File: config.mk
export PLATFORM = asap7
export DESIGN_NAME = counter_ud_param
export DESIGN_NICKNAME = d
export VERILOG_FILES = /design/src/rtl/definitions_pkg.sv /design/src/rtl/cnt_prescaler.sv /design/src/rtl/counter_ud_param.sv
export SDC_FILE = /design/constraint.sdc
export NUM_CORES = 1
export LEC_CHECK = 0
export BUFFER_PORTS_ARGS = -buffer_cell BUFx2_ASAP7_75t_R
export CAP_MARGIN = 40
export CORE_UTILIZATION = 40
export CORNER = TC
export CTS_BUF_LIST = BUFx4_ASAP7_75t_R
export CTS_CLUSTER_SIZE = 25
export DETAILED_ROUTE_END_ITERATION = 16
export GPL_TIMING_DRIVEN = 0
export HOLD_SLACK_MARGIN = 6.0
export PLACE_DENSITY = 0.66
export SLEW_MARGIN = 40
export SYNTH_ARGS = -nofsm -noshare
export SYNTH_HDL_FRONTEND = slang
export SYNTH_SLANG_ARGS = --single-unit
export TNS_END_PERCENT = 1
File: constraint.sdc
# times in ps, capacitances in fF
create_clock -name clk -period 360 [get_ports clk]
set_clock_uncertainty 5 [all_clocks]
set_input_delay 54 -clock clk [delete_from_list [all_inputs] [get_ports clk]]
set_output_delay 54 -clock clk [all_outputs]
set_load 1 [all_outputs]
File: src/rtl/definitions_pkg.sv
// Shared types for the parameterised up/down counter and its prescaler.
package definitions_pkg;

    typedef enum logic [1:0] {
        CNT_WRAP,
        CNT_SAT,
        CNT_ONESHOT
    } cnt_mode_e;

    typedef enum logic [1:0] {
        IDLE,
        RUN,
        DONE
    } cnt_state_e;

endpackage

File: src/rtl/cnt_prescaler.sv
// Divides enabled cycles: step pulses on every PRESCALE-th cycle with en=1.
module cnt_prescaler #(
    parameter int PRESCALE = 1
) (
    input  logic clk,
    input  logic rst,
    input  logic en,
    input  logic clr,
    output logic step
);
    localparam int            PW   = (PRESCALE > 1) ? $clog2(PRESCALE) : 1;
    localparam logic [PW-1:0] LAST = PW'(PRESCALE - 1);

    logic [PW-1:0] cnt_q, cnt_d;

    assign step = en && !clr && (cnt_q == LAST);

    always_comb begin
        cnt_d = cnt_q;
        if (clr)
            cnt_d = '0;
        else if (en)
            cnt_d = (cnt_q == LAST) ? '0 : cnt_q + 1'b1;
    end

    always_ff @(posedge clk or posedge rst) begin
        if (rst) cnt_q <= '0;
        else     cnt_q <= cnt_d;
    end
endmodule

File: src/rtl/counter_ud_param.sv
// Up/down counter with prescaled stepping, load, and wrap/saturate/one-shot
// boundary behaviour selected by MODE.
module counter_ud_param
    import definitions_pkg::*;
#(
    parameter int               WIDTH    = 4,
    parameter logic [WIDTH-1:0] MAX_VAL  = {WIDTH{1'b1}},
    parameter cnt_mode_e        MODE     = CNT_WRAP,
    parameter int               PRESCALE = 1
) (
    input  logic             clk,
    input  logic             rst,
    input  logic             en,
    input  logic             down,
    input  logic             load_en,
    input  logic [WIDTH-1:0] load,
    output logic [WIDTH-1:0] count,
    output logic             rollover,
    output logic             tc,
    output logic             sat,
    output logic             done
);
    cnt_state_e       state_q, state_d;
    logic [WIDTH-1:0] count_q, count_d;
    logic             roll_q, roll_d;
    logic             sat_q, sat_d;
    logic             done_q, done_d;
    logic             step;
    logic             at_bound;

    // Gating en in DONE keeps the prescaler frozen along with the count.
    cnt_prescaler #(.PRESCALE(PRESCALE)) u_pre (
        .clk  (clk),
        .rst  (rst),
        .en   (en && (state_q != DONE)),
        .clr  (load_en),
        .step (step)
    );

    assign at_bound = down ? (count_q == '0) : (count_q == MAX_VAL);

    always_comb begin
        count_d = count_q;
        roll_d  = 1'b0;
        sat_d   = sat_q;
        state_d = state_q;

        case (state_q)
            IDLE:    if (en)  state_d = RUN;
            RUN:     if (!en) state_d = IDLE;
            default: state_d = state_q;
        endcase

        if (load_en) begin
            count_d = (load > MAX_VAL) ? MAX_VAL : load;
            sat_d   = 1'b0;
            state_d = IDLE;
        end else if (step) begin
            if (!at_bound) begin
                count_d = down ? count_q - 1'b1 : count_q + 1'b1;
                sat_d   = 1'b0;
            end else begin
                case (MODE)
                    CNT_WRAP: begin
                        count_d = down ? MAX_VAL : '0;
                        roll_d  = 1'b1;
                    end
                    CNT_SAT:  sat_d   = 1'b1;
                    default:  state_d = DONE;
                endcase
            end
        end

        done_d = (state_d == DONE);
    end

    always_ff @(posedge clk or posedge rst) begin
        if (rst) begin
            state_q <= IDLE;
            count_q <= '0;
            roll_q  <= 1'b0;
            sat_q   <= 1'b0;
            done_q  <= 1'b0;
        end else begin
            state_q <= state_d;
            count_q <= count_d;
            roll_q  <= roll_d;
            sat_q   <= sat_d;
            done_q  <= done_d;
        end
    end

    assign count    = count_q;
    assign rollover = roll_q;
    assign tc       = at_bound;
    assign sat      = sat_q;
    assign done     = done_q;
endmodule

-- Word level (Yosys, flattened, before mapping)
Index checks and enable logic that the tools add are counted.
- bits in read-only memories: 0
- RAM bits: 0
- bits of input ports: 9
- latch bits: 0
- flip-flop bits (word level): 10
- memories: 0
- logic and storage cells: 43
- div/mod/pow operators: 0
- multiply operators: 0
- equal/unequal tests: 5
- shift-type cells: 0
- mux-type cells: 19
- add/subtract/negate cells: 3
- bitwise logic cells: 1
- reductions and logical operators: 9
- $lt $le $gt $ge: 0
- operator list (cell ; number):
    $mux W4 ; 5
    $mux W1 ; 10
    $mux W2 ; 3
    $add A4 B1 Y4 const B ; 1
    $eq A4 B4 Y1 const B ; 1
    $logic_not A4 Y1 ; 1
    $ne A2 B2 Y1 const B ; 2
    $pmux W2 S2 ; 1
    $reduce_bool A2 Y1 ; 2
    $sub A4 B1 Y4 const B ; 1
    $logic_and A1 B1 Y1 ; 3
    $eq A2 B1 Y1 const B ; 1
    $eq A2 B2 Y1 const B ; 1
    $logic_not A2 Y1 ; 1
    $reduce_and A2 Y1 ; 1
    $add A1 B1 Y1 const B ; 1
    $logic_not A1 Y1 ; 1
    $not A1 Y1 ; 1

-- Logic depth before layout (Yosys ltp)
Gate-level depths: netlist (run 1).
- depth after elaboration: 6
- mapped depth: 6
- depth with buffers taken out: 6

-- By module
Synthesis (run 1) repeated with hierarchy kept, for this count alone.
- cell total of the unflattened synthesis: 54
- area total of the unflattened synthesis: 7.203 um^2
- modules (own cells, without submodules) (module ; cells each ; area an instance (um^2) ; instances):
    counter_ud_param ; 52 ; 6.998 ; 1
    cnt_prescaler ; 2 ; 0.204 ; 1

-- Least setup slack after synthesis (run 1)
OpenSTA, ideal clock, no wires.
- path kind: flip-flop to flip-flop
- start point: register count_q[0], in the netlist count[0]
- end point: register count_q[2], in the netlist count[2]
- arrival: 212.8 ps
- path slack: 123.0 ps
- required time: 335.8 ps
- period minus slack after synthesis: 237.0 ps
- cell stages (with the launch flop): 6
- buffers on the path: 0
- path through: DFFASRHQNx1 -> FAx1 -> XOR2x2 -> OA211x2 -> XNOR2x1 -> AO21x1
- word-level cells in the longest chain between the ends: 5
- RTL lines (what ; RTL line ; source):
    start, declared ; counter_ud_param.sv:24 ; logic [WIDTH-1:0] count_q, count_d;
    start signal, assigned ; counter_ud_param.sv:86 ; count_q <= count_d;
    $add A4 B1 Y4 (tied with other cells) ; counter_ud_param.sv:60 ; count_d = down ? count_q - 1'b1 : count_q + 1'b1;
    $mux W4 / $mux W1 (equally long branches) ; counter_ud_param.sv:60, counter_ud_param.sv:40 ;
    $mux W4 (*) ; counter_ud_param.sv:59 ; if (!at_bound) begin
    $mux W4 (*) ; counter_ud_param.sv:58 ; end else if (step) begin
    $mux W4 (*) ; counter_ud_param.sv:54 ; if (load_en) begin
Mark *: on every way between the ends. The rest lies on a longest branch, timed or not. The select of a mux whose other input is x is not followed.
A chain may end at the register's enable or synchronous reset.

-- Worst setup path in the final report (run 1)
- start point: register count_q[0], in the netlist count[0]
- end point: output tc
- word-level cells in the longest chain between the ends: 2
- RTL lines (what ; RTL line ; source):
    $eq A4 B4 Y1 / $logic_not A4 Y1 (equally long branches) ; counter_ud_param.sv:40 ; assign at_bound = down ? (count_q == '0) : (count_q == MAX_VAL);
    $mux W1 (*) ; counter_ud_param.sv:40 ;
    end, declared ; counter_ud_param.sv:19 ; output logic tc,
Mark *: on every way between the ends. The rest lies on a longest branch, timed or not.

==> results.sh, run 1 <==
export IMPL_p_total_uw=68.3
export IMPL_dr_total_vias=533
export IMPL_cap_violations=0
export IMPL_drt_iter0_drc=7
export IMPL_final_util_pct=57.1
export IMPL_ir_drop_mv=1.82
export IMPL_ant_nets=0
export IMPL_min_period_ps=279
export IMPL_end_kind="output pin"
export IMPL_clock_sinks=8
export IMPL_dieArea_sq_um=38.3
export IMPL_yosys_register_bits=8
export IMPL_power_density_mw_per_mm2=7110
export IMPL_initial_utilization_pct=41.7
export IMPL_grt_ovfl_total=0
export IMPL_ctsHoldBuffers=0
export IMPL_drt_total_wl_um=122
export IMPL_htree_num_levels=1
export IMPL_yosysTopAreaCell="DFFASRHQNx1"
export IMPL_cts_buffers=3
export IMPL_slew_viol_final=0
export IMPL_viasPerCell=4.98
export IMPL_worst_pin_slew_ps=68.1
export IMPL_drive_gt1_share_pct=42.9
export IMPL_fmaxAchievable_mhz=3580
export IMPL_worstHoldPathType="in2async"
export IMPL_die_h_um=6.19
export IMPL_p_leak_uw=0.00609
export IMPL_nets=89
export IMPL_drcViolationCount=0
export IMPL_layout_cells_non_filler=107
export IMPL_cts_max_path_buffers=2
export IMPL_clk_latency_ps=46
export IMPL_cp_data_required_time_ps=301
export IMPL_fin_crit_sh_pct=77.5
export IMPL_setup_viol=0
export IMPL_grt_pass1_vias=500
export IMPL_synth_avg_cell_area_sq_um=0.135
export IMPL_die_x_um=6.19
export IMPL_grt_max_degree=9
export IMPL_status="finished, final reports clean"
export IMPL_core_area_sq_um=16.8
export IMPL_tns_ps=0
export IMPL_ios=17
export IMPL_wl_per_cell_um=1.14
export IMPL_cts_tree="built"
export IMPL_final_common_cell="BUFx2"
export IMPL_crit_arrival_ps=220
export IMPL_seq_area_frac_synth_pct=43.2
export IMPL_n_antenna_cell=0
export IMPL_path_class="reg2out"
export IMPL_ys_top_cells_by_area="DFFASRHQNx1, INVx1, AND2x2"
export IMPL_slew_headroom_pct=78.7
export IMPL_hold_viol_final=0
export IMPL_cts_clk_slew_worst_paths_ps=13
export IMPL_dp_hpwl_um=98.4
export IMPL_rows=15
export IMPL_grt_pass1_wl_um=201
export IMPL_synth_area_sq_um=7.03
export IMPL_synth_top_cell_area_share_pct=43.2
export IMPL_yosys_warnings=1
export IMPL_nFillCells=99
export IMPL_firstDrtPassIters=2
export IMPL_gp_congestion=0.459
export IMPL_numPlacedInstances=104
export IMPL_area_growth_pct=36.7
export IMPL_ctsResizeCount=0
export IMPL_crit_fanout=5
export IMPL_syn_inst=52
export IMPL_portBuffers=15
export IMPL_final_cell_mix="BUFx2, INVx1, DFFASRHQNx1, TIEHIx1, AND2x2"
export IMPL_rsz0062_at_grt="false"
export IMPL_critPathLaunchType="register"
export IMPL_grt_use_total_pct=4.47
export IMPL_cts_root_buf="BUFx4"
export IMPL_cts_setup_buffers=0
export IMPL_synth_cell_types=22
## cell type report
class,count,area (sq um),area share (%)
Tie cell,9,0.394,4.10
Inverter,12,0.525,5.46
Sequential cell,8,3.03,31.6
Tap cell,30,0.875,9.10
Buffer,1,0.0729,0.759
Timing Repair Buffer,15,1.09,11.4
Clock buffer,3,0.306,3.19
Multi-Input combinational cell,29,3.31,34.4
## kinds of logic after synthesis
group                    share of synthesized area, %
buffers and inverters                            8.51
AND/OR/NAND/NOR                                  17.2
AO/OA/AOI/OAI                                    19.9
flip-flops                                       43.2
XOR/XNOR                                         7.05
other                                            1.24
adder cells (fa/ha/maj)                          2.90
## final timing paths
kind | startpoint | end | slack (ps) | depth (start not counted)
setup / recovery | count[0] | tc | 81 | 4
hold / removal | rst | count[2] | 15 | 2
setup reg to reg | count[0] | count[2] | 115 | 5
hold reg to reg | state_q[1] | state_q[1] | 71 | 1
max in group asynchronous | rst | state_q[0] | 318 | 2
min in group clk | load_en | state_q[1] | 23 | 2
## state kept, by name, indices dropped and copies added (netlist names)
| signal | cells |
|---|---|
| state_q | 2 |
| count | 4 |
| rollover | 1 |
| done | 1 |
## routing by layer
metal	routed length, um	global-route usage [%]	share of wire [%]
M7	0	0	0
M6	0	0	0
M2	41	8.39	34
M3	56	8.03	46
M5	11	3.72	9.0
M4	12	2.22	9.8
## cell usage after synthesis
master	instances
INVx1	12
TIEHIx1	1
OR3x1	1
FAx1	1
AO31x2	1
AND5x1	1
NAND2x1	3
NOR2x1	1
OA21x2	2
AND2x2	4
AND4x2	1
OA211x2	3
OAI21x1	3
XNOR2x2	1
AO21x1	3
XNOR2x1	1
DFFASRHQNx1	8
XOR2x2	1
OR2x2	1
OR4x1	1
TIELOx1	1
BUFx2	1
## report_power, final
group / switching (uW) / total, uW / internal (uW)
combinational: 8.34 / 19.6 / 11.3
sequential: 3.61 / 24.7 / 21.1
clock: 9.06 / 24.0 / 14.9
## critical path, stage by stage, from the launching register on
cell and delay (ps):
DFFASRHQNx1 79, AND5x1 48, INVx1 12, OAI21x1 10
BUFx2 24
## metrics by stage
step	hold WS [ps]	cell area (sq um)	setup WS [ps]
after floorplan	44.6	7.33	123
after CTS	16.2	9.61	80.6
after global routing	17.1	9.61	73.9
after global placement	66.0	9.30	111
final	15.3	9.61	80.9
after detailed placement	66.2	9.30	109
Note: power is estimated with default switching activity, not from simulation.
==> run 2, diff against run 1 <==
--- a/config.mk
+++ b/config.mk
@@ -14,7 +14,7 @@
 export DETAILED_ROUTE_END_ITERATION = 16
 export GPL_TIMING_DRIVEN = 0
 export HOLD_SLACK_MARGIN = 6.0
-export PLACE_DENSITY = 0.66
+export PLACE_DENSITY = 0.68
 export SLEW_MARGIN = 40
 export SYNTH_ARGS = -nofsm -noshare
 export SYNTH_HDL_FRONTEND = slang
==> constraint.sdc (replaced) <==
# times in ps, capacitances in fF
create_clock -name clk -period 230 [get_ports clk]
set_clock_uncertainty 5 [all_clocks]
set_input_delay 34.5 -clock clk [delete_from_list [all_inputs] [get_ports clk]]
set_output_delay 34.5 -clock clk [all_outputs]
set_load 1 [all_outputs]
==> results.sh, run 2 (same netlist as run 1, synthesis figures left out) <==
export IMPL_status="complete, but fails checks"
export IMPL_violations="setup timing"
export IMPL_cp_cell_sequence="OR4x1 > OAI21x1 > BUFx3"
export IMPL_numPlacedInstances=104
export IMPL_drt_iter0_drc=8
export IMPL_ant_nets=0
export IMPL_worstHoldPathType="in2reg"
export IMPL_drive_gt1_share_pct=47.6
export IMPL_rsz0062_at_grt="true"
export IMPL_cpMaxStageDelayCell="DFFASRHQNx1"
export IMPL_cp_data_required_time_ps=191
export IMPL_timing_hold_ws_ps=7.73
export IMPL_fin_crit_sh_pct=109
export IMPL_clock_sinks=8
export IMPL_slew_viol_final=0
export IMPL_dieArea_sq_um=38.3
export IMPL_end_kind="output pin"
export IMPL_cap_violations=0
export IMPL_viasPerCell=4.79
export IMPL_nets=96
export IMPL_portBuffers=15
export IMPL_rows=15
export IMPL_setup_viol=3
export IMPL_die_h_um=6.19
export IMPL_worstHoldStart="en"
export IMPL_fmaxAchievable_mhz=3990
export IMPL_hold_viol_final=0
export IMPL_cts_root_buf="BUFx4"
export IMPL_largest_register_ff_count=4
export IMPL_gp_congestion=0.458
export IMPL_cts_max_path_buffers=2
export IMPL_drt_total_wl_um=125
export IMPL_fin_ws_ps=-20.8
export IMPL_ir_drop_mv=2.70
export IMPL_wl_m2_um=44
export IMPL_grt_use_total_pct=4.71
export IMPL_cts_clk_slew_worst_paths_ps=13
export IMPL_path_class="reg2out"
export IMPL_grt_pass1_wl_um=208
export IMPL_grt_ovfl_total=0
export IMPL_critPathLaunchType="register"
export IMPL_wl_per_cell_um=1.10
export IMPL_dr_total_vias=546
export IMPL_power_density_mw_per_mm2=11000
export IMPL_htree_num_levels=1
export IMPL_layout_cells_non_filler=114
export IMPL_crit_fanout=5
export IMPL_cts_buffers=3
export IMPL_worst_pin_slew_ps=68.8
export IMPL_final_cell_mix="BUFx2, INVx1, DFFASRHQNx1, TIEHIx1, BUFx3"
export IMPL_initial_utilization_pct=41.7
export IMPL_firstDrtPassIters=2
export IMPL_n_antenna_cell=0
export IMPL_worstReg2RegStart="count[0]"
export IMPL_die_x_um=6.19
export IMPL_wl_m3_um=58
export IMPL_crit_start="count[1]"
export IMPL_drcViolationCount=0
export IMPL_slew_headroom_pct=78.5
export IMPL_min_period_ps=251
export IMPL_grt_max_degree=9
export IMPL_final_common_cell="BUFx2"
export IMPL_cts_tree="built"
export IMPL_clk_latency_ps=46
export IMPL_area_growth_pct=45.2
export IMPL_ios=17
export IMPL_p_leak_uw=0.00689
export IMPL_grt_pass1_vias=534
export IMPL_core_area_sq_um=16.8
export IMPL_crit_arrival_ps=211
export IMPL_wl_m4_um=11
export IMPL_dp_hpwl_um=96.6
export IMPL_max_stage_delay_ps=77
run 2: cell types whose count changed in the layout (fill, tap and decap cells not counted):
cell and delta:
BUFx3 +6, BUFx2 +1
run 2: repair_timing:
| action | in CTS | in global routing |
|---|---|---|
| resized for setup | 1 | 0 |
| endpoints found under the setup margin | 2 | 3 |
| pin swaps | 2 | 0 |
| hold buffers | 2 | 0 |
| setup buffers | 4 | 1 |
| endpoints found under the hold margin | 9 | 0 |
run 2: worst max-delay path, delay by kind of cell, from the launching register on:
kind | cells | cell delay [ps]
simple gates | 1 | 50
flops | 1 | 77
compound gates | 1 | 17
buf+inv | 1 | 20
run 2: power breakdown:
| part | switching, uW | total, uW | internal (uW) |
|---|---|---|---|
| logic | 16.4 | 38.3 | 21.9 |
| clock network | 14.3 | 37.7 | 23.3 |
| registers | 3.61 | 36.6 | 33.0 |
| total | 34.3 | 113 | 78.3 |
run 2: cell type report:
type,count,area [sq um]
fill,96,6.63
multi-input combinational,29,3.31
sequential,8,3.03
timing repair buffer,22,1.69
tap,30,0.875
inverter,12,0.525
tie,9,0.394
clock buffer,3,0.306
buffer,1,0.0729
run 2: per-stage QoR:
stage	power (uW)	util, %	setup WS, ps	TNS, ps	cell area [sq um]
after floorplan	61.2	-	-1.27	-1.27	7.33
after global placement	69.8	55.2	-5.71	-5.71	9.30
after detailed placement	70.1	55.2	-6.85	-6.85	9.30
after CTS	112	60.1	-22.1	-43.7	10.1
after global routing	116	60.6	-24.6	-55.3	10.2
final	113	60.6	-20.8	-41.3	10.2
run 2: final timing paths:
check | end | slack [ps] | cells past startpoint
worst min register to register | state_q[1] | 70 | 1
worst min-delay path | rollover | 8 | 2
worst max-delay path | tc | -21 | 3
worst max register to register | count[2] | -15 | 6
min in group asynchronous | count[3] | 13 | 3
max in group asynchronous | state_q[1] | 190 | 3
run 2: per-layer routing:
| layer | global-route usage [%] | share of wire [%] | vias up |
|---|---|---|---|
| M1 | - | - | 217 |
| M2 | 9.33 | 35 | 288 |
| M3 | 8.39 | 46 | 28 |
| M4 | 1.52 | 8.8 | 13 |
| M5 | 4.32 | 8.8 | 0 |
| M6 | 0 | 0 | 0 |
| M7 | 0 | 0 | - |
==> run 3, diff against run 2 <==
--- a/config.mk
+++ b/config.mk
@@ -5,6 +5,7 @@
 export SDC_FILE = /design/constraint.sdc
 export NUM_CORES = 1
 export LEC_CHECK = 0
+export ABC_AREA = 1
 export BUFFER_PORTS_ARGS = -buffer_cell BUFx2_ASAP7_75t_R
 export CAP_MARGIN = 40
 export CORE_UTILIZATION = 40
@@ -14,7 +15,7 @@
 export DETAILED_ROUTE_END_ITERATION = 16
 export GPL_TIMING_DRIVEN = 0
 export HOLD_SLACK_MARGIN = 6.0
-export PLACE_DENSITY = 0.68
+export PLACE_DENSITY = 0.67
 export SLEW_MARGIN = 40
 export SYNTH_ARGS = -nofsm -noshare
 export SYNTH_HDL_FRONTEND = slang
==> results.sh, run 3 <==
export IMPL_synth_compound_area_share_pct=17.5
export IMPL_gp_congestion=0.484
export IMPL_p_total_uw=132
export IMPL_async_flop_share_pct=100
export IMPL_wl_m2_um=52
export IMPL_synthAdderAreaFrac_pct=2.44
export IMPL_seq_area_frac_synth_pct=36.3
export IMPL_path_class="reg2out"
export IMPL_cts_max_path_buffers=2
export IMPL_p_clk_share_pct=28.7
export IMPL_ir_drop_mv=3.50
export IMPL_synth_simple_area_share_pct=27.6
export IMPL_worstHoldPathType="in2async"
export IMPL_wl_per_cell_um=1.12
export IMPL_p_leak_uw=0.00832
export IMPL_final_common_cell="BUFx2"
export IMPL_cap_violations=0
export IMPL_drt_total_wl_um=140
export IMPL_setup_viol=1
export IMPL_clk_latency_ps=46
export IMPL_pwr_share_seq_pct=29.1
export IMPL_p_comb_share_pct=42.2
export IMPL_power_density_mw_per_mm2=11300
export IMPL_tns_ps=-8.56
export IMPL_drive_gt1_share_pct=51.6
export IMPL_nets=105
export IMPL_cts_buffers=3
export IMPL_post_place_ws_ps=15.0
export IMPL_grt_max_degree=10
export IMPL_p_int_uw=84.9
export IMPL_crit_start="count[2]"
export IMPL_dp_hpwl_um=111
export IMPL_portBuffers=14
export IMPL_critPathLaunchType="register"
export IMPL_status="complete, but fails checks"
export IMPL_die_h_um=6.57
export IMPL_layout_cells_non_filler=125
export IMPL_dieArea_sq_um=43.2
export IMPL_violations="setup timing"
export IMPL_final_cell_mix="BUFx2, DFFASRHQNx1, TIEHIx1"
export IMPL_crit_fanout=3
export IMPL_yosys_register_bits=8
export IMPL_cts_clk_slew_worst_paths_ps=13
export IMPL_rows=16
export IMPL_firstDrtPassIters=2
export IMPL_yosys_warnings=1
export IMPL_initial_utilization_pct=42.6
export IMPL_core_area_sq_um=19.6
export IMPL_cp_data_required_time_ps=191
export IMPL_ant_nets=0
export IMPL_hold_viol_final=0
export IMPL_grt_use_total_pct=4.65
export IMPL_synth_top_cell_area_share_pct=36.3
export IMPL_reg2reg_depth=4
export IMPL_min_period_ps=239
export IMPL_cts_tree="built"
export IMPL_grt_util_m4_pct=1.88
export IMPL_grt_busiest_layer="M2"
export IMPL_cp_cell_sequence="BUFx6f > INVx4 > NAND3x2 > OAI21x1 > BUFx3"
export IMPL_m3_usage_pct=9.13
export IMPL_wl_m4_um=11
export IMPL_slew_headroom_pct=78.2
export IMPL_grt_pass1_wl_um=247
export IMPL_reg2reg_slack_ps=23
export IMPL_yosysTopAreaCell="DFFASRHQNx1"
export IMPL_ios=17
export IMPL_power_switching_share_pct=35.5
export IMPL_final_util_pct=59.5
export IMPL_postSynth_topFlopCell="DFFASRHQNx1"
export IMPL_area_growth_pct=39.6
export IMPL_synth_most_common_cell="DFFASRHQNx1"
export IMPL_rsz0062_at_grt="true"
export IMPL_max_stage_delay_ps=68
export IMPL_syn_inst=61
export IMPL_worstReg2RegStart="count[0]"
export IMPL_drt_iter0_drc=6
export IMPL_n_antenna_cell=0
export IMPL_synth_avg_cell_area_sq_um=0.137
export IMPL_grtUsagem2_pct=9.37
export IMPL_fin_ws_ps=-8.56
export IMPL_drcViolationCount=0
export IMPL_ys_top_cells_by_area="DFFASRHQNx1, OAI21x1, AND2x2"
export IMPL_slew_viol_final=0
export IMPL_htree_num_levels=1
export IMPL_synth_cell_types=24
export IMPL_dr_total_vias=583
export IMPL_yosys_area_share_xor_xnor_pct=4.01
export IMPL_worst_pin_slew_ps=69.9
export IMPL_largest_register_ff_count=4
export IMPL_clock_sinks=8
export IMPL_synth_comb_area_leader="simple AND/OR/NAND/NOR gates"
export IMPL_viasPerCell=4.66
export IMPL_wl_m3_um=68
export IMPL_grt_ovfl_total=0
export IMPL_cpMaxStageDelayCell="DFFASRHQNx1"
export IMPL_end_kind="output pin"
export IMPL_synth_area_sq_um=8.35
export IMPL_numPlacedInstances=114
export IMPL_fin_crit_sh_pct=104
export IMPL_crit_arrival_ps=199
export IMPL_switching_power_uw=46.8
export IMPL_die_x_um=6.57
export IMPL_fmaxAchievable_mhz=4190
export IMPL_grt_pass1_vias=606
export IMPL_cts_root_buf="BUFx4"
-- run 3: cell types whose count changed in the layout (fill, tap and decap cells not counted), sizes merged, moves of 3 or more --
cell,before,now
NOR2,1,5
OA211,3,0
AO21,3,6
NAND2,3,6
-- run 3: cell type report --
class | instances | area (sq um)
repair buffers | 22 | 1.76
multi-input cells | 37 | 4.30
inverters | 12 | 0.744
tie cells | 9 | 0.394
flip-flops and latches | 8 | 3.03
well taps | 32 | 0.933
plain buffers | 2 | 0.190
fillers | 106 | 7.93
clock buffers | 3 | 0.306
-- run 3: power by group through the flow --
stage | Combinational, uW | Sequential, uW | Clock (uW)
finish | 55.6 | 38.3 | 37.7
global route | 58.5 | 38.6 | 39.8
CTS | 55.9 | 38.3 | 38.1
detailed placement | 44.3 | 41.3 | 0
global placement | 44.1 | 41.2 | 0
floorplan | 34.9 | 40.8 | 0
-- run 3: what timing repair did --
action                     CTS  global route
hold endpoints to repair    10             0
pin swaps                    2             0
setup buffers                6             0
hold buffers                 2             0
setup endpoints to repair    1             1
resized for setup            1             0
-- run 3: kinds of logic (layout without fill, tap and decap cells) --
family / after synthesis / after routing
simple gates: 20 / 20
xor+xnor: 2 / 2
flops: 8 / 8
fa+ha+maj: 1 / 1
compound gates: 14 / 14
other cells: 2 / 9
buf+inv: 14 / 39
-- run 3: layer usage --
metal / part of all wire [%] / vias to the layer above
M5: 5.7 / 0
M4: 7.9 / 11
M6: 0 / 0
M2: 37 / 313
M1: - / 234
M3: 49 / 25
M7: 0 / -
-- run 3: final timing paths --
kind                              endpoint
worst max register to register    count[1]
worst max-delay path                    tc
max in group asynchronous       state_q[0]
min in group clk                  count[2]
worst min-delay path              count[1]
worst min register to register  state_q[1]
-- run 3: worst max-delay path: cells and delay by family, from the launching register on --
| family | cells | cell delay [ps] |
|---|---|---|
| and+or+nand+nor | 1 | 12 |
| buffers and inverters | 3 | 56 |
| DFF | 1 | 68 |
| AOI/OAI and AO/OA | 1 | 16 |
-- run 3: through the flow --
step,hold slack (ps),area [sq um]
after global placement,46.6,10.6
after global routing,16.0,11.7
after floorplan,25.1,8.66
final,13.2,11.7
after CTS,14.6,11.7
after detailed placement,47.7,10.6
